`src/rtl/shifter_pipe.sv`:
```
// Pipelined barrel shifter for the execute stage: SLL, SRL, SRA and
// (optionally) ROR, with valid/ready handshakes on both sides.
// Optional feature macro: SHIFTER_ROTATE_EN (op 2'b11 = rotate right).
// When it is undefined, op 2'b11 is still accepted but returns zero,
// and no rotate wiring is built.
//
// Left shifts are done by bit-reversing the operand, shifting right and
// reversing back, so every layer is a right-shift mux. The log2(XLEN)
// layers are spread across STAGES register stages. Each stage holds
// valid, op, partial data, shift amount and tag. Bubbles collapse:
// a stage takes new content whenever it is empty or its current
// content moves on in the same cycle.
module shifter_pipe #(
    parameter int XLEN   = 32,
    parameter int STAGES = 2,
    parameter int TAG_W  = 5
) (
    input  logic                     clk,
    input  logic                     rst,
    input  logic                     flush,
    input  logic                     in_valid,
    output logic                     in_ready,
    input  logic [1:0]               in_op,
    input  logic [XLEN-1:0]          in_a,
    input  logic [$clog2(XLEN)-1:0]  in_shamt,
    input  logic [TAG_W-1:0]         in_tag,
    output logic                     out_valid,
    input  logic                     out_ready,
    output logic [XLEN-1:0]          out_h,
    output logic [TAG_W-1:0]         out_tag
);

    localparam int SHW = $clog2(XLEN);

    localparam logic [1:0] OP_SLL = 2'b00;
    localparam logic [1:0] OP_SRA = 2'b10;
    localparam logic [1:0] OP_ROR = 2'b11;

    // First layer owned by stage s: ceil(SHW*s/STAGES)
    function automatic int layer_lo(input int s);
        return (SHW * s + STAGES - 1) / STAGES;
    endfunction

    function automatic logic [XLEN-1:0] bit_rev(input logic [XLEN-1:0] v);
        logic [XLEN-1:0] r;
        for (int i = 0; i < XLEN; i++) begin
            r[i] = v[XLEN-1-i];
        end
        return r;
    endfunction

    // Per-stage state
    logic [STAGES-1:0] valid_reg;
    logic [STAGES-1:0] valid_next;
    logic [STAGES-1:0] load_vec;
    logic [STAGES-1:0] leave_vec;

    logic [XLEN-1:0]   data_reg  [STAGES];
    logic [1:0]        op_reg    [STAGES];
    logic [SHW-1:0]    shamt_reg [STAGES];
    logic [TAG_W-1:0]  tag_reg   [STAGES];

    // Values each stage would capture if it loads this cycle
    logic [XLEN-1:0]   data_next  [STAGES];
    logic [1:0]        op_next    [STAGES];
    logic [SHW-1:0]    shamt_next [STAGES];
    logic [TAG_W-1:0]  tag_next   [STAGES];

    // Advance logic: walk from the output back so each stage knows whether
    // its successor frees up a slot this cycle.
    always_comb begin
        load_vec  = '0;
        leave_vec = '0;
        leave_vec[STAGES-1] = valid_reg[STAGES-1] & out_ready;
        for (int s = STAGES - 1; s >= 1; s--) begin
            load_vec[s]    = valid_reg[s-1] & (~valid_reg[s] | leave_vec[s]);
            leave_vec[s-1] = load_vec[s];
        end
        in_ready    = ~flush & (~valid_reg[0] | leave_vec[0]);
        load_vec[0] = in_valid & in_ready;
        valid_next  = load_vec | (valid_reg & ~leave_vec);
    end

    for (genvar gi = 0; gi < STAGES; gi++) begin : gen_stage
        localparam int LO = layer_lo(gi);
        localparam int HI = layer_lo(gi + 1);

        logic [XLEN-1:0]  src_data;
        logic [1:0]       src_op;
        logic [SHW-1:0]   src_shamt;
        logic [TAG_W-1:0] src_tag;
        logic [XLEN-1:0]  shifted;
        logic [XLEN-1:0]  res;

        if (gi == 0) begin : gen_src_in
            // Left shifts enter bit-reversed so the layers only shift right
            assign src_data  = (in_op == OP_SLL) ? bit_rev(in_a) : in_a;
            assign src_op    = in_op;
            assign src_shamt = in_shamt;
            assign src_tag   = in_tag;
        end else begin : gen_src_prev
            assign src_data  = data_reg[gi-1];
            assign src_op    = op_reg[gi-1];
            assign src_shamt = shamt_reg[gi-1];
            assign src_tag   = tag_reg[gi-1];
        end

        // Right-shift mux layers LO..HI-1; layer j shifts by 2^(SHW-1-j).
        // For SRA the MSB stays the sign at every layer, so it is the fill.
        always_comb begin
            logic [XLEN-1:0] cur;
            logic [XLEN-1:0] nxt;
            logic [SHW-1:0]  src_idx;
            logic            fill;
            int              amt;
            cur = src_data;
            for (int j = LO; j < HI; j++) begin
                amt  = 1 << (SHW - 1 - j);
                fill = (src_op == OP_SRA) & cur[XLEN-1];
                nxt  = cur;
                for (int i = 0; i < XLEN; i++) begin
                    src_idx = SHW'(i + amt);
                    if (i + amt < XLEN) begin
                        nxt[i] = cur[src_idx];
`ifdef SHIFTER_ROTATE_EN
                    end else if (src_op == OP_ROR) begin
                        nxt[i] = cur[src_idx];
`endif
                    end else begin
                        nxt[i] = fill;
                    end
                end
                if (src_shamt[SHW-1-j]) begin
                    cur = nxt;
                end
            end
            shifted = cur;
        end

        if (gi == STAGES - 1) begin : gen_post
            // Last stage undoes the left-shift reversal; without the rotate
            // build an op 11 result is forced to zero.
            always_comb begin
                res = shifted;
                if (src_op == OP_SLL) begin
                    res = bit_rev(shifted);
                end
`ifndef SHIFTER_ROTATE_EN
                if (src_op == OP_ROR) begin
                    res = '0;
                end
`endif
            end
        end else begin : gen_mid
            assign res = shifted;
        end

        assign data_next[gi]  = res;
        assign op_next[gi]    = src_op;
        assign shamt_next[gi] = src_shamt;
        assign tag_next[gi]   = src_tag;
    end

    // Valid bits: reset wins over flush, flush wins over any advance
    always_ff @(posedge clk) begin
        if (rst) begin
            valid_reg <= '0;
        end else if (flush) begin
            valid_reg <= '0;
        end else begin
            valid_reg <= valid_next;
        end
    end

    // Payload registers load only when their stage advances; the output
    // stage payload is also cleared by reset so out_h/out_tag read zero.
    always_ff @(posedge clk) begin
        for (int s = 0; s < STAGES; s++) begin
            if (load_vec[s]) begin
                data_reg[s]  <= data_next[s];
                op_reg[s]    <= op_next[s];
                shamt_reg[s] <= shamt_next[s];
                tag_reg[s]   <= tag_next[s];
            end
        end
        if (rst) begin
            data_reg[STAGES-1] <= '0;
            tag_reg[STAGES-1]  <= '0;
        end
    end

    assign out_valid = valid_reg[STAGES-1];
    assign out_h     = data_reg[STAGES-1];
    assign out_tag   = tag_reg[STAGES-1];

endmodule

```
`config.mk`:
```
export PLATFORM = ihp-sg13g2
export DESIGN_NAME = shifter_pipe
export DESIGN_NICKNAME = d
export VERILOG_FILES = /design/src/rtl/shifter_pipe.sv
export SDC_FILE = /design/constraint.sdc
export NUM_CORES = 1
export LEC_CHECK = 0
export BUFFER_PORTS_ARGS = -buffer_cell sg13g2_buf_4
export CAP_MARGIN = 15
export CORE_MARGIN = 20
export CORE_UTILIZATION = 45
export CTS_CLUSTER_DIAMETER = 50
export DETAILED_ROUTE_END_ITERATION = 6
export PLACE_DENSITY_LB_ADDON = 0.08
export SLEW_MARGIN = 20
export SYNTH_ARGS = -nofsm -noshare
export SYNTH_HDL_FRONTEND = slang
export SYNTH_SLANG_ARGS = --single-unit
```
`constraint.sdc`:
```
create_clock -name clk -period 1.8 [get_ports clk]
set_input_delay 0.45 -clock clk [delete_from_list [all_inputs] [get_ports clk]]
set_output_delay 0.45 -clock clk [all_outputs]
set_load 0.005 [all_outputs]
```
==> results.yml <==
worst_hold_path:
  hold_path.class: "register to register"
yosys:
  ys_seq_area_share_pct: 35.2
  yosysUniqueCellTypes: 30
  syn_area_sq_um: 11100
  syn_inst: 680
  postSynthAreaPerCell_sq_um: 16.4
  synth_top_cell_by_area: "dfrbpq_1"
  synth_area_leaders: "dfrbpq_1 35%, mux4_1 13%, mux2_1 7.2%, a21oi_1 5.7%, o21ai_1 4.5%"
  synth_top_area_share_pct: 35.2
  ys_seq_elements: 80
  yosysWarnings: 1
floorplanning:
  core_area_sq_um: 23700
  die_width_um: 197
  fp-row-count: 40
  io-pin-count: 88
  taps: 0
  start_util_pct: 47.0
  die_area_sq_um: 39000
  die_h_um: 197
drt:
  wl_metal2_mm: 13.2
  drc: 0
  wl_per_cell_um: 29.3
  drtIter0Drc: 410
  antenna_left: 0
  first_pass_iters: 5
  wl_mm: 26.1
  vias_per_cell: 6.66
  metal3_length_mm: 11.3
  vias: 5925
  wl_metal4_mm: 1.56
power:
  pwr-share-clk_pct: 32.2
  intPower_mw: 4.58
  p_leak_nw: 715
  swShare_pct: 21.7
  peakVddDrop_mv: 10.9
  power_frac_seq_pct: 47.8
  comb_power_share_pct: 20.0
  p_sw_mw: 1.27
  p_per_area_nw_per_um2: 430
cells_and_area:
  area_growth_syn_to_layout_pct: 22.2
  final_common_cell: "buf_4"
  largest_reg_flops: 64
  final_cell_mix: "87 x buf_4, 81 x buf_1, 80 x dfrbpq_1, 80 x tiehi, 70 x a21oi_1"
  antenna_cells: 0
  drive_above_1_share_pct: 14.7
  nFillCells: 1314
  finish.utilization_pct: 57.4
  nets: 941
placed_design:
  place.gp.congestion: 0.572
  dp_slack_ns: 0.131
  portBuffers: 87
  place_hpwl_mm: 22.1
clock_network:
  tritoncts: "done"
  cts.repair.resized: 0
  cts_buffers: 17
  postCtsSetupBuffers: 0
  cts_hold_buf: 0
  clockRootBuffer: "buf_8"
  htreeDepth: 4
  cts_sinks: 80
  cts.path.max_buffers: 2
  clk_pin_slew_ns: 0.03
  clk_latency_ns: 0.29
grt:
  antenna_found_initial: 0
  grt_pass1_vias: 5991
  grt_max_degree: 17
  grt_pass1_wl_mm: 40.9
  track_usage_pct: 9.04
  grt.overflow.total: 0
timing:
  slew_viol_final: 0
  setup_viol: 0
  finalWorstSetupSlack_ns: 0.409
  drv_fanout: 1
  finalCriticalPeriod_ns: 1.39
  final-hold-violation-count: 0
  finalSetupTns_ns: 0
  worst_pin_slew_ns: 0.392
  fin_crit_sh_pct: 77.3
  rsz0062_at_grt: "no"
  fin_skew_ns: 0.00512
  slew_headroom_pct: 84.4
  timing.fmax_mhz: 719
worst_setup_path:
  cp_max_fo: 8
  critical_path_class: "input pin to register"
  endpoint_kind: "register"
  arrival_ns: 1.56
  critPathLaunchType: "input pin"
  required_ns: 1.97
run:
  maxCapViolations: 0
run_status:
  violations: "max-fanout violations"
  outcome: "finished with violations"
## worst paths after layout
path	start	depth (start not counted)	to	slack, ns
worst max-delay path	in_shamt[4]	9	data_reg[0][31]	0.41
worst min-delay path	tag_reg[0][4]	2	tag_reg[1][4]	0.30
worst max register to register	op_reg[0][0]	5	data_reg[1][8]	0.45
worst min register to register	tag_reg[0][4]	2	tag_reg[1][4]	0.30
## power groups by stage
| stage | combinational [mW] | sequential (mW) | clock [mW] |
|---|---|---|---|
| after CTS | 1.16 | 2.80 | 1.91 |
| after floorplan | 0.898 | 2.74 | 0 |
| after global placement | 1.13 | 2.81 | 0 |
| final | 1.17 | 2.79 | 1.89 |
| after detailed placement | 1.15 | 2.82 | 0 |
| after global routing | 1.27 | 2.82 | 1.97 |
## Yosys cell counts
master,instances
a21oi_1,70
a21oi_2,1
a221oi_1,31
a22oi_1,44
and2_1,27
and3_1,1
buf_1,20
buf_16,1
buf_2,20
buf_4,18
buf_8,12
dfrbpq_1,80
inv_1,14
inv_2,1
mux2_1,44
mux4_1,37
nand2_1,55
nand2_2,6
nand2b_1,8
nand3_1,11
nand3b_1,3
nand4_1,1
nor2_1,53
nor2_2,2
nor2b_1,37
nor3_1,23
o21ai_1,55
or2_1,3
or4_1,1
tiehi,1
## metrics by stage
step           hold slack, ns  cell area, sq um  std cells  power (mW)
3_5_place_dp            0.293             12900        873        3.97
6_report                0.296             13600        890        5.85
5_1_grt                 0.291             13600        890        6.06
4_1_cts                 0.287             13600        890        5.87
3_3_place_gp            0.285             12900        873        3.94
2_1_floorplan           0.262             11700        759        3.63
## cell families (layout without fill, tap and decap cells)
group | count (synthesis) | in the layout | synth area share (%)
and+or+nand+nor | 231 | 231 | 17.4
DFF | 80 | 80 | 35.2
other | 1 | 80 | 0.0651
AOI/OAI and AO/OA | 201 | 201 | 18.6
buffers and inverters | 86 | 217 | 8.97
muxes | 81 | 81 | 19.8
## area by class of cell
class                      instances  area (sq um)  area share (%)
clock buffer                      17           749            5.50
inverter                          15          83.5           0.613
multi-input combinational        513          6220            45.7
sequential                        80          3920            28.8
tie                               80           581            4.26
timing repair buffer             185          2060            15.1
## layer usage
layer,up-vias,GRT usage (%),share of wire [%]
Metal5,-,0,0.054
Metal4,4,0.398,6.0
Metal3,254,13.8,43
Metal2,2722,23.0,51
Metal1,2945,-,-
## critical path, stage by stage
cell	delay [ns]
buf_4	0.10
buf_2	0.13
buf_1	0.13
buf_1	0.19
nand2b_1	0.12
nand2b_1	0.07
a22oi_1	0.12
o21ai_1	0.17
o21ai_1	0.08
No activity file was read; power rests on OpenSTA's default activity.
